==> src/rtl/bridge_sequencer.sv <==
// Drawbridge sequencer: Moore FSM driving deck motors, road/boat lights and alarm.
// Define BRIDGE_WATCHDOG_EN to add the travel watchdog and the latched FAULT state.
module bridge_sequencer #(
    parameter int CLEAR_CYCLES = 16,
    parameter int HOLD_CYCLES  = 32,
    parameter int TRAVEL_MAX   = 64
) (
    input  logic       Clock,
    input  logic       Reset,
    input  logic       BoatReq,
    input  logic       DeckOccupied,
    input  logic       TopLimit,
    input  logic       BottomLimit,
    input  logic       Emergency,
    output logic       MT_Up,
    output logic       MT_Down,
    output logic       AL,
    output logic       TFL,
    output logic       BGL,
    output logic [2:0] State,
    output logic       Fault
);

    typedef enum logic [2:0] {
        ST_DOWN  = 3'd0,
        ST_WARN  = 3'd1,
        ST_LIFT  = 3'd2,
        ST_UP    = 3'd3,
        ST_LOWER = 3'd4
`ifdef BRIDGE_WATCHDOG_EN
        , ST_FAULT = 3'd5
`endif
    } state_t;

    localparam logic [7:0] CLEAR_LAST = 8'(CLEAR_CYCLES - 1);
    localparam logic [7:0] HOLD_LAST  = 8'(HOLD_CYCLES - 1);

    generate
        if (CLEAR_CYCLES < 1 || CLEAR_CYCLES > 255) begin : g_bad_clear
            $error("CLEAR_CYCLES must be in 1..255");
        end
        if (HOLD_CYCLES < 1 || HOLD_CYCLES > 255) begin : g_bad_hold
            $error("HOLD_CYCLES must be in 1..255");
        end
        if (TRAVEL_MAX < 1 || TRAVEL_MAX > 255) begin : g_bad_travel
            $error("TRAVEL_MAX must be in 1..255");
        end
    endgenerate

    state_t     state_reg, state_next;
    state_t     trip_state;
    logic [7:0] dwell_reg, dwell_next;
    logic [7:0] dwell_inc;
    logic       moving;
    logic       conflict;
    logic       frozen;
    logic       trip;
    logic       motor_en;

    assign dwell_inc = (dwell_reg == 8'hFF) ? dwell_reg : dwell_reg + 8'd1;
    assign moving    = (state_reg == ST_LIFT) || (state_reg == ST_LOWER);
    assign conflict  = moving && TopLimit && BottomLimit;
    assign motor_en  = !Emergency && !conflict;

`ifdef BRIDGE_WATCHDOG_EN
    localparam logic [7:0] TRAVEL_LIM = 8'(TRAVEL_MAX);

    logic [7:0] travel_reg, travel_next;
    logic [7:0] travel_inc;

    assign travel_inc = (travel_reg == 8'hFF) ? travel_reg : travel_reg + 8'd1;
    assign frozen     = Emergency && (state_reg != ST_FAULT);
    assign trip       = conflict || (travel_inc >= TRAVEL_LIM);
    assign trip_state = ST_FAULT;
    assign Fault      = (state_reg == ST_FAULT);
`else
    // Without the watchdog a sensor conflict simply parks the deck where it is.
    assign frozen     = Emergency;
    assign trip       = conflict;
    assign trip_state = state_reg;
    assign Fault      = 1'b0;
`endif

    always_ff @(posedge Clock) begin
        if (Reset) begin
            state_reg  <= ST_DOWN;
            dwell_reg  <= '0;
`ifdef BRIDGE_WATCHDOG_EN
            travel_reg <= '0;
`endif
        end else begin
            state_reg  <= state_next;
            dwell_reg  <= dwell_next;
`ifdef BRIDGE_WATCHDOG_EN
            travel_reg <= travel_next;
`endif
        end
    end

    always_comb begin
        state_next = state_reg;
        dwell_next = dwell_reg;
        if (!frozen) begin
            case (state_reg)
                ST_DOWN: begin
                    if (BoatReq && BottomLimit) state_next = ST_WARN;
                end
                ST_WARN: begin
                    if (DeckOccupied)                  dwell_next = '0;
                    else if (dwell_reg == CLEAR_LAST)  state_next = ST_LIFT;
                    else                               dwell_next = dwell_inc;
                end
                ST_LIFT: begin
                    if (trip)              state_next = trip_state;
                    else if (DeckOccupied) state_next = ST_LOWER;
                    else if (TopLimit)     state_next = ST_UP;
                end
                ST_UP: begin
                    if (BoatReq)                      dwell_next = '0;
                    else if (dwell_reg == HOLD_LAST)  state_next = ST_LOWER;
                    else                              dwell_next = dwell_inc;
                end
                ST_LOWER: begin
                    if (trip)             state_next = trip_state;
                    else if (BottomLimit) state_next = ST_DOWN;
                end
`ifdef BRIDGE_WATCHDOG_EN
                ST_FAULT: state_next = ST_FAULT;
`endif
                default: state_next = ST_DOWN;
            endcase
        end
        // Every state that uses the dwell timer starts it from zero.
        if (state_next != state_reg) dwell_next = '0;
    end

`ifdef BRIDGE_WATCHDOG_EN
    always_comb begin
        travel_next = travel_reg;
        if (state_next != state_reg &&
            (state_next == ST_LIFT || state_next == ST_LOWER)) begin
            travel_next = '0;
        end else if (!frozen && moving) begin
            travel_next = travel_inc;
        end
    end
`endif

    always_comb begin
        MT_Up   = 1'b0;
        MT_Down = 1'b0;
        AL      = 1'b0;
        TFL     = 1'b0;
        BGL     = 1'b0;
        case (state_reg)
            ST_WARN: begin
                TFL = 1'b1;
                AL  = 1'b1;
            end
            ST_LIFT: begin
                MT_Up = motor_en;
                TFL   = 1'b1;
                AL    = 1'b1;
            end
            ST_UP: begin
                TFL = 1'b1;
                BGL = 1'b1;
            end
            ST_LOWER: begin
                MT_Down = motor_en;
                TFL     = 1'b1;
                AL      = 1'b1;
            end
`ifdef BRIDGE_WATCHDOG_EN
            ST_FAULT: begin
                TFL = 1'b1;
                AL  = 1'b1;
            end
`endif
            default: ;
        endcase
    end

    assign State = state_reg;

endmodule

==> config.mk <==
export PLATFORM = asap7
export DESIGN_NAME = bridge_sequencer
export DESIGN_NICKNAME = d
export VERILOG_FILES = /design/src/rtl/bridge_sequencer.sv
export SDC_FILE = /design/constraint.sdc
export NUM_CORES = 1
export LEC_CHECK = 0
export BUFFER_PORTS_ARGS = -buffer_cell BUFx2_ASAP7_75t_R
export CAP_MARGIN = 30
export CORE_ASPECT_RATIO = 0.9
export CORE_MARGIN = 2
export CORE_UTILIZATION = 60
export CORNER = BC
export CTS_CLUSTER_DIAMETER = 20
export DETAILED_ROUTE_END_ITERATION = 8
export PLACE_DENSITY = 0.84
export SYNTH_ARGS = -nofsm -noshare
export SYNTH_HDL_FRONTEND = slang
export SYNTH_SLANG_ARGS = --single-unit
export TNS_END_PERCENT = 10
==> constraint.sdc <==
# times in ps, capacitances in fF
create_clock -name Clock -period 420 [get_ports Clock]
set_input_delay 63 -clock Clock [delete_from_list [all_inputs] [get_ports Clock]]
set_output_delay 63 -clock Clock [all_outputs]
set_load 2 [all_outputs]
After elaboration in Yosys (flattened, before gate mapping)
Cells that the tools add are included.
- input port bits: 7
- logic and storage cells: 50
- output and inout bits: 9
- register bits after elaboration: 11
- muxes and demuxes: 23
- reductions and logical operators: 13
- add/sub/neg operators: 1
- bitwise gates (word level): 1
- equal/unequal tests: 10
- operators with widths (operator ; number):
    two-way mux 8 bit ; 5
    two-way mux 3 bit ; 11
    case mux 8 bit (2 select lines) ; 1
    case mux 3 bit (5 select lines) ; 1
    adder 8 x 1 -> 8 bit (second input constant) ; 1
    == test 8 x 4 -> 1 bit (second input constant) ; 1
    == test 8 x 5 -> 1 bit (second input constant) ; 1
    == test 8 bit (second input constant) ; 1
    == test 3 x 2 -> 1 bit (second input constant) ; 2
    inequality test 3 bit (second input constant) ; 2
    two-way mux 1 bit ; 5
    logical AND 1 bit ; 4
    AND reduction 4 bit ; 1
    OR reduction 4 bit ; 1
    == test 3 x 1 -> 1 bit (second input constant) ; 1
    == test 3 bit (second input constant) ; 1
    zero test 3 bit ; 1
    inequality test 3 bit ; 1
    OR reduction 3 bit ; 1
    zero test 1 bit ; 2
    nonzero test 2 bit ; 1
    OR reduction 2 bit ; 1
    logical OR 1 bit ; 1
    inverter 1 bit ; 1

Depth between registers and ports, before layout
Gate-level depths: netlist of run 1.
- depth after elaboration: 9
- gate-level depth with buffers: 8
- gate-level depth less buffers: 7

Least setup slack after synthesis of run 1
OpenSTA, ideal clock, no wires.
- path type: reg-to-reg
- start: reg dwell_reg[3]
- end: reg dwell_reg[1]
- cell stages (with the launch flop): 7
- path buffers: 0
- setup slack: 199.9 ps
- clock period less this slack: 220.1 ps
- data arrival time: 204.9 ps
- data required time: 404.8 ps
- cells stage by stage: DFFHQNx1 > OR5x1 > OR3x1 > AO221x1 > OAI21x1 > AND5x1 > AND3x2
- word-level cells in the longest chain between the ends: 7
- ends and longest elaborated chain (element ; RTL line ; RTL):
    start: declaration ; 52 ; logic [7:0] dwell_reg, dwell_next;
    start signal: assignment ; 93 ; dwell_reg <= dwell_next;
    == test 8 x 5 -> 1 bit / == test 8 x 4 -> 1 bit (equally long branches) ; 120, 110 ;
    two-way mux 3 bit (on tied branches) ; 120, 110 ;
    two-way mux 3 bit (on tied branches) ; 119, 109 ;
    case mux 3 bit (5 select lines) ; 104 ; case (state_reg)
    two-way mux 3 bit ; 103 ; if (!frozen) begin
    inequality test 3 bit ; 134 ; if (state_next != state_reg) dwell_next = '0;
    OR reduction 2 bit (no line) ; - ;
Several ways; a longest one is shown, not always the timed one. The select of a mux whose other input is x is not followed.
A chain may end at the register's enable or synchronous reset.

Final worst setup path of run 1
- start: reg state_reg[0] (netlist: State[0])
- end: out TFL
- word-level cells in the longest chain between the ends: 3
- ends and longest elaborated chain (element ; RTL line ; RTL):
    start: declaration ; 50 ; state_t state_reg, state_next;
    start signal: assignment ; 92 ; state_reg <= state_next;
    == test 3 x 2 -> 1 bit, or another cell as far along ; 155 ; case (state_reg)
    OR reduction 4 bit (no line) (*) ; - ;
    two-way mux 1 bit (*) ; 155 ;
    end: declaration ; 18 ; output logic TFL,
Every way passes the cells marked *; elsewhere a longest branch is shown, timed or not.

==> summary.txt, run 1 <==
top-area cell type share of the netlist area: 24.3%
hold slack final: 51.4 ps
Max-Cap Viols: 0
combinational share of power: 26.1%
drt first pass iters: 2
vias in the first global route: 997
run status: finished clean
Max Clk Rate: 4060 MHz
Die Ht: 8.45 µm
Setup CP Type: flop to primary output
max_slew headroom: 76.3%
Initial Utilization: 67.2%
Final Util: 75.7%
layout overhead on the synthesized area: 12.7%
Synth Net Count: 123
Switch Pwr: 0.0000290 W
Req. time, crit path: 357 ps
row count: 15
IR Drop Worst-Case VDD: 2.80 mV
Routed wire per std cell: 1.70 µm
Resized Gates After CTS: 0
RSZ-0062 raised after global routing: no
Syn Area/Cell: 0.114 µm²
crit-path max FO: 14
Cell Int Power: 0.0000647 W
DP Cell Count: 154
Core Area: 19.7 µm²
Synth cell types: 31
Final #Nets: 136
Die Wd: 8.95 µm
WP data arrival: 184 ps
Post-CTS Hold Fix Bufs: 0
first-pass GRT wire length: 452 µm
Switching Share: 30.9%
Longest Clk Path Bufs: 2
# diodes: 0
Ys Warns: 1
Congestion Overflow GR: 0
Pins Over Slew Limit: 0
CTS buffer count: 3
cell at the root of the clock tree: BUFx2
critical path startpoint category: flop
TritonCTS clock tree: done
Synth Register Bits: 11
Power, Total: 0.0000937 W
Via Count: 1096
top-count cell post-synth: INVx1
detailed-route DRC error count: 0
post-synthesis instance total: 116
largest net degree at the start of global routing: 15
Post-Route WL: 268 µm
Largest register FFs: 8
Buffers on Ports: 14
filler instances: 124
share of cells above drive strength 1: 35.9%
setup bufs post-CTS: 0
type of destination of the critical path: primary output
HPWL after DPL: 223 µm
H-Tree Depth: 1
clock share of power: 27.7%
Flop pwr share: 46.2%
cell area after synthesis: 13.2 µm²
slew at the pin closest to its max-slew limit: 75.9 ps
DR vias/cell: 6.94
area leader, netlist: DFFHQNx1
I/O pin cnt: 16
Finished Layout Cells: 158
Clock Latency Late Sink: 30 ps
clk_skew: 1.82 ps
Post-synth ARST share: 0%
clock slew at reported path FFs: 15 ps
sequential area share after synthesis: 24.3%
Total GRT Usage: 4.62%
DRT iter0 DRCs: 37
HP Class: flop to flop
gpl congestion: 0.538
Static Leak: 8.97 nW
Synth top cells by count: 13 x INVx1, 11 x DFFHQNx1, 10 x OR4x1
Main synth FF type: DFFHQNx1
clk sinks: 11
DIE AREA: 75.6 µm²
Final Hold Violating Endpoints: 0
DRT antenna net count: 0
minimum clock period: 247 ps
Final period util: 58.7%
Final TNS setup: 0 ps
PD cells: 6290 nW/µm²
largest cells by area after synthesis: DFFHQNx1 24%, OR4x1 7.7%, OAI21x1 6.2%
Final setup viols: 0
-- per-layer routing --
layer  global-route usage (%)  wire, µm  vias to the layer above
M1                          -         -                      438
M2                       10.2       102                      559
M3                       8.33       120                       86
M4                       2.74        34                       13
M5                       1.35        10                        0
M6                          0         0                        0
M7                          0         0                        -
-- logic make-up (layout without fill, tap and decap cells) --
kind of cell    Yosys count  count (layout)  share of synthesized area (%)
compound gates           22              22                           20.9
xor+xnor                  2               2                           2.43
buf+inv                  22              34                           9.70
flops                    11              11                           24.3
other cells               1               1                          0.331
simple gates             58              58                           42.3
-- per-stage QoR --
step           setup slack (ps)  cell area, µm²
4_1_cts                     175            14.9
2_1_floorplan               200            13.2
5_1_grt                     167            14.9
3_5_place_dp                189            14.6
3_3_place_gp                189            14.6
6_report                    173            14.9
-- area by class of cell --
cell class | count | area [µm²] | area share [%]
multi-input combinational | 82 | 8.69 | 58.3
sequential | 11 | 3.21 | 21.5
timing repair buffer | 14 | 1.02 | 6.85
tap | 30 | 0.875 | 5.87
inverter | 16 | 0.773 | 5.19
clock buffer | 4 | 0.292 | 1.96
tie | 1 | 0.0437 | 0.294
-- cells in the final DEF, fill, tap and decap left out, drive strengths merged, types with 3 or more instances in the layout --
master / n
AND2: 7
AND3: 9
AND4: 3
BUF: 18
DFFHQN: 11
INV: 16
NAND2: 9
OA21: 3
OA211: 4
OAI21: 7
OR2: 4
OR3: 8
OR4: 10
-- path summary, 6_finish.rpt --
kind | startpoint | to | slack (ps) | cells past startpoint
worst min-delay path | dwell_reg[2] | dwell_reg[2] | 51 | 2
worst max register to register | dwell_reg[2] | dwell_reg[1] | 193 | 6
worst min register to register | dwell_reg[2] | dwell_reg[2] | 51 | 2
worst max-delay path | State[0] | TFL | 173 | 4
-- worst max-delay path, stage by stage (launching register included) --
cell and delay (ps):
DFFHQNx1 68, XOR2x2 34, AO21x1 17, OR2x2 17
BUFx2 15
-- power groups by stage --
stage / registers [W] / logic, W / clock network (W)
after floorplan: 0.0000424 / 0.0000214 / 0
after global placement: 0.0000445 / 0.0000242 / 0
after detailed placement: 0.0000446 / 0.0000244 / 0
after CTS: 0.0000432 / 0.0000244 / 0.0000260
after global routing: 0.0000434 / 0.0000255 / 0.0000275
final: 0.0000433 / 0.0000245 / 0.0000259
Note: power is estimated with default switching activity, not from simulation.
==> run 2: changes to the inputs <==
Settings changed: CORE_UTILIZATION 60 to 56, PLACE_DENSITY 0.84 to 0.79.
Clock period 420 ps to 245 ps, I/O delays scaled along.
==> run 2 against run 1 <==
Against the previous run: sequential share of layout area down 0.67 points; combinational power increased by 81%; wire length rose by 1.1%; die area increased by 3.8%.
==> summary.txt, run 2 (synthesis results as in run 1) <==
FF-to-FF Start: dwell_reg[4]
Largest register FFs: 8 (unchanged)
detailed-route DRC error count: 0 (unchanged)
FF-to-FF End: dwell_reg[1]
crit-path max FO: 4 (-10)
largest net degree at the start of global routing: 12 (-3)
Switching Share: 27.9% (-3.0 points)
combinational share of power: 23.9% (-2.2 points)
Post-CTS Hold Fix Bufs: 0 (unchanged)
setup ws final: 17.1 ps (-156 ps)
share of cells above drive strength 1: 37.4% (+1.5 points)
PD cells: 12100 nW/µm² (+92%)
DRT iter0 DRCs: 41 (+11%)
WP data arrival: 251 ps (+67 ps)
Hold Path Origin: Reset
Buffers on Ports: 14 (unchanged)
Switch Pwr: 0.0000519 W (+79%)
Setup CP Type: flop to flop
# diodes: 0 (unchanged)
Hold Path Cell Cnt: 3 (+1)
run status: finished clean
Initial Utilization: 61.0% (-6.2 points)
clock share of power: 37.1% (+9.4 points)
type of destination of the critical path: flop
H-Tree Depth: 1 (unchanged)
Clock Latency Late Sink: 31 ps (about the same)
Final setup viols: 0 (unchanged)
Post-Route WL: 271 µm (+1.1%)
IR Drop Worst-Case VDD: 5.67 mV (+100%)
Flop pwr share: 39.0% (-7.2 points)
Cell Int Power: 0.000134 W (+110%)
Longest Clk Path Bufs: 2 (unchanged)
Resized Gates After CTS: 0 (unchanged)
RSZ-0062 raised after global routing: no
DIE AREA: 78.5 µm² (+3.8%)
Worst R2R Path Depth: 6 (unchanged)
HP Class: input port to flop
clk sinks: 11 (unchanged)
slew at the pin closest to its max-slew limit: 68.3 ps (-7.59 ps)
minimum clock period: 228 ps
Pins Over Slew Limit: 0 (unchanged)
Total GRT Usage: 4.37% (-0.25 points)
clock slew at reported path FFs: 18 ps (+2 ps)
critical path startpoint category: flop
vias in the first global route: 1069 (+7.2%)
first-pass GRT wire length: 459 µm (+1.5%)
Final #Nets: 139 (+2.2%)
row count: 16 (+1)
Final period util: 93.0%
drt first pass iters: 3 (+1)
layout overhead on the synthesized area: 16.3%
cell at the root of the clock tree: BUFx2
clk_skew: 2.47 ps (+0.647 ps)
commonest non-fill, non-tap cells in the layout: 17 x BUFx2, 13 x INVx1, 11 x DFFHQNx1
Congestion Overflow GR: 0 (unchanged)
I/O pin cnt: 16 (unchanged)
Max Clk Rate: 4390 MHz
Via Count: 1128 (+2.9%)
Static Leak: 9.53 nW (+6.2%)
Req. time, crit path: 268 ps (-89 ps)
Final TNS setup: 0 ps (unchanged)
Die Wd: 9.12 µm (+1.9%)
CTS buffer count: 3 (unchanged)
Die Ht: 8.61 µm (+1.9%)
gpl congestion: 0.519 (-3.5%)
most common cell after layout, fill and taps aside: BUFx2
r2r setup slk: 17 ps (-176 ps)
Max-Cap Viols: 0 (unchanged)
hold path endpoint: State[2]
setup bufs post-CTS: 0 (unchanged)
TritonCTS clock tree: done
Final Hold Violating Endpoints: 0 (unchanged)
pre-CTS WS: 16.8 ps (-172 ps)
Routed wire per std cell: 1.66 µm (-2.0%)
DRT antenna net count: 0 (unchanged)
DR vias/cell: 6.92 (-0.24%)
Core Area: 21.7 µm² (+10%)
max_slew headroom: 78.7% (+2.4 points)
HPWL after DPL: 221 µm (-1.1%)
[run 2: changes by cell type in the layout (fill, tap and decap cells not counted), sizes merged]
cell | before | now
BUF | 18 | 21
[run 2: how the worst max path moves through the flow]
stage                     slack, ps         start           end
final                            17  dwell_reg[4]  dwell_reg[1]
after CTS                        20  dwell_reg[3]  dwell_reg[1]
after detailed placement         17  dwell_reg[4]  dwell_reg[1]
after global routing             14  dwell_reg[4]  dwell_reg[1]
after global placement           17  dwell_reg[0]  dwell_reg[1]
after floorplan                  25  dwell_reg[3]  dwell_reg[1]
[run 2: through the flow]
step                      area, µm²  power (W)  hold WS (ps)  util (%)  cells
after floorplan                13.2   0.000109          47.3         -    116
after global placement         14.9   0.000119          49.3      68.8    159
after detailed placement       14.9   0.000119          49.6      68.8    159
after CTS                      15.4   0.000186          38.1      70.9    163
after global routing           15.4   0.000191          38.6      70.9    163
final                          15.4   0.000186          38.3      70.9    163
[run 2: critical path, cell delays in order, from the launching register on]
cell and delay [ps]:
DFFHQNx1 46, OR5x1 46, OR3x1 31, AO221x1 30
OAI21x1 12, AND5x1 33, AND3x2 22
[run 2: layout make-up]
class / instances / area (µm²)
clock buffers: 4 / 0.452
fillers: 136 / 6.31
inverters: 16 / 0.773
multi-input cells: 82 / 8.69
flip-flops and latches: 11 / 3.21
well taps: 32 / 0.933
tie cells: 1 / 0.0437
repair buffers: 17 / 1.28
[run 2: power groups by stage]
stage	clock network (W)	registers (W)	logic [W]
after global routing	0.0000717	0.0000726	0.0000466
final	0.0000690	0.0000725	0.0000444
after floorplan	0	0.0000727	0.0000367
after CTS	0.0000691	0.0000725	0.0000445
after detailed placement	0	0.0000749	0.0000444
after global placement	0	0.0000749	0.0000442
[run 2: metal layers]
layer / routed length [µm] / track usage [%] / part of all wire [%]
M7: 0 / 0 / 0
M6: 0 / 0 / 0
M5: 14 / 1.48 / 5.2
M4: 31 / 2.32 / 11
M3: 121 / 8.22 / 45
M2: 103 / 9.26 / 38
==> run 3: changes to the inputs <==
Settings changed: CORE_ASPECT_RATIO 0.9 to not set.
==> run 3 against run 2 <==
Against the previous run: wire length shrank 0.37%; fmax grew 2.2%; utilization shrank 0.11 points; worst hold slack gained 0.41 ps; die area is essentially flat; clock power grew 1%; non-clock buffer count grew 2; via count grew 0.62%; clock skew shrank 0.35 ps; critical path depth is the same; highest routed layer unchanged.
==> summary.txt, run 3 (synthesis results as in run 1) <==
share of cells above drive strength 1: 38.3% (+0.94 points)
layout overhead on the synthesized area: 18.1%
Largest register FFs: 8 (unchanged)
Final #Nets: 141 (+1.4%)
max_slew headroom: 82.6% (+3.9 points)
setup bufs post-CTS: 0 (unchanged)
PD cells: 12000 nW/µm² (-0.75%)
RSZ-0062 raised after global routing: no
Max-Cap Viols: 0 (unchanged)
vias in the first global route: 1004 (-6.1%)
clk sinks: 11 (unchanged)
Routed wire per std cell: 1.62 µm (-2.8%)
CP most frequent cell: OR4x1
CP peak stage delay: 49 ps (+3 ps)
Buffers on Ports: 14 (unchanged)
DRT iter0 DRCs: 40 (-2.4%)
Core Area: 22.1 µm² (+1.7%)
first-pass GRT wire length: 440 µm (-4.1%)
# diodes: 0 (unchanged)
row count: 17 (+1)
IR Drop Worst-Case VDD: 5.87 mV (+3.6%)
Static Leak: 9.80 nW (+2.8%)
run status: finished clean
Initial Utilization: 59.9% (-1.0 points)
Die Ht: 8.86 µm (+2.9%)
minimum clock period: 223 ps (-4.93 ps)
Power, Total: 0.000187 W (+0.75%)
DRT antenna net count: 0 (unchanged)
clk_skew: 2.12 ps (-0.346 ps)
Post-Route WL: 270 µm (-0.37%)
Clock Latency Late Sink: 30 ps (about the same)
Final period util: 91.0% (-2.0 points)
DP Cell Count: 163 (+2.5%)
I/O pin cnt: 16 (unchanged)
Finished Layout Cells: 167 (+2.5%)
cell at the root of the clock tree: BUFx2
clock slew at reported path FFs: 18 ps (about the same)
Congestion Overflow GR: 0 (unchanged)
HPWL after DPL: 222 µm (+0.59%)
gpl congestion: 0.514 (-1.0%)
Max Clk Rate: 4490 MHz (+2.2%)
Final Hold Violating Endpoints: 0 (unchanged)
DR vias/cell: 6.80 (-1.8%)
Final TNS setup: 0 ps (unchanged)
Final setup viols: 0 (unchanged)
Post-CTS Hold Fix Bufs: 0 (unchanged)
WP data arrival: 247 ps (-4 ps)
slew at the pin closest to its max-slew limit: 55.7 ps (-12.5 ps)
drt first pass iters: 3 (unchanged)
Final Util: 70.8% (-0.11 points)
most common cell after layout, fill and taps aside: BUFx2
critical path startpoint category: flop
placed inst area: 15.2 µm² (+1.6%)
detailed-route DRC error count: 0 (unchanged)
Total GRT Usage: 4.24% (-0.13 points)
Req. time, crit path: 269 ps (about the same)
Die Wd: 8.86 µm (-2.9%)
type of destination of the critical path: flop
r2r setup slk: 22 ps (+5 ps)
Pins Over Slew Limit: 0 (unchanged)
crit-path max FO: 5 (+1)
slowest CP cell: DFFHQNx1
HP Class: input port to flop
worst-path cell chain: OR4x1, OR4x1, AO32x1, OAI21x1, AND5x1, AND3x2
CTS buffer count: 3 (unchanged)
final instance area: 15.6 µm² (+1.5%)
TritonCTS clock tree: done
H-Tree Depth: 1 (unchanged)
commonest non-fill, non-tap cells in the layout: 17 x BUFx2, 13 x INVx1, 11 x DFFHQNx1
Via Count: 1135 (+0.62%)
Setup CP Type: flop to flop
largest net degree at the start of global routing: 10 (-2)
DIE AREA: 78.5 µm² (about the same)
Resized Gates After CTS: 0 (unchanged)
Longest Clk Path Bufs: 2 (unchanged)
run 3: cell count changes in the layout (fill, tap and decap cells not counted):
cell / change
BUFx3: +2
run 3: critical path, delay by kind of cell (launching register included):
family / cells / cell delay (ps)
and+or+nand+nor: 4 / 122
AOI/OAI and AO/OA: 2 / 45
DFF: 1 / 49
run 3: final cells by class:
class,instances,area [µm²]
multi-input cells,82,8.69
inverters,16,0.773
well taps,34,0.991
flip-flops and latches,11,3.21
fillers,132,6.44
clock buffers,4,0.452
tie cells,1,0.0437
repair buffers,19,1.46
run 3: worst paths after layout:
| path | endpoint | cells after the start | from |
|---|---|---|---|
| worst max register to register | dwell_reg[1] | 6 | dwell_reg[0] |
| worst min-delay path | State[2] | 3 | Reset |
| worst min register to register | dwell_reg[2] | 2 | dwell_reg[2] |
| worst max-delay path | dwell_reg[1] | 6 | dwell_reg[0] |
run 3: report_power, final:
part	leakage, nW	internal (W)	switching, W
Sequential	1.80	0.0000692	0.00000287
Combinational	7.64	0.0000213	0.0000240
Clock	0.359	0.0000438	0.0000259
Total	9.80	0.000134	0.0000529
run 3: stage by stage:
stage | hold slack (ps) | worst slack, ps
after floorplan | 47.3 | 24.9
after global placement | 48.9 | 21.6
after detailed placement | 48.7 | 18.7
after CTS | 37.8 | 22.3
after global routing | 38.2 | 16.9
final | 38.7 | 22.1
run 3: metal layers:
layer / GRT usage, % / up-vias / wire, µm
M7: 0 / - / 0
M6: 0 / 0 / 0
M5: 0.949 / 0 / 10
M4: 2.13 / 13 / 35
M3: 8.14 / 88 / 125
M2: 9.35 / 586 / 98
M1: - / 448 / -
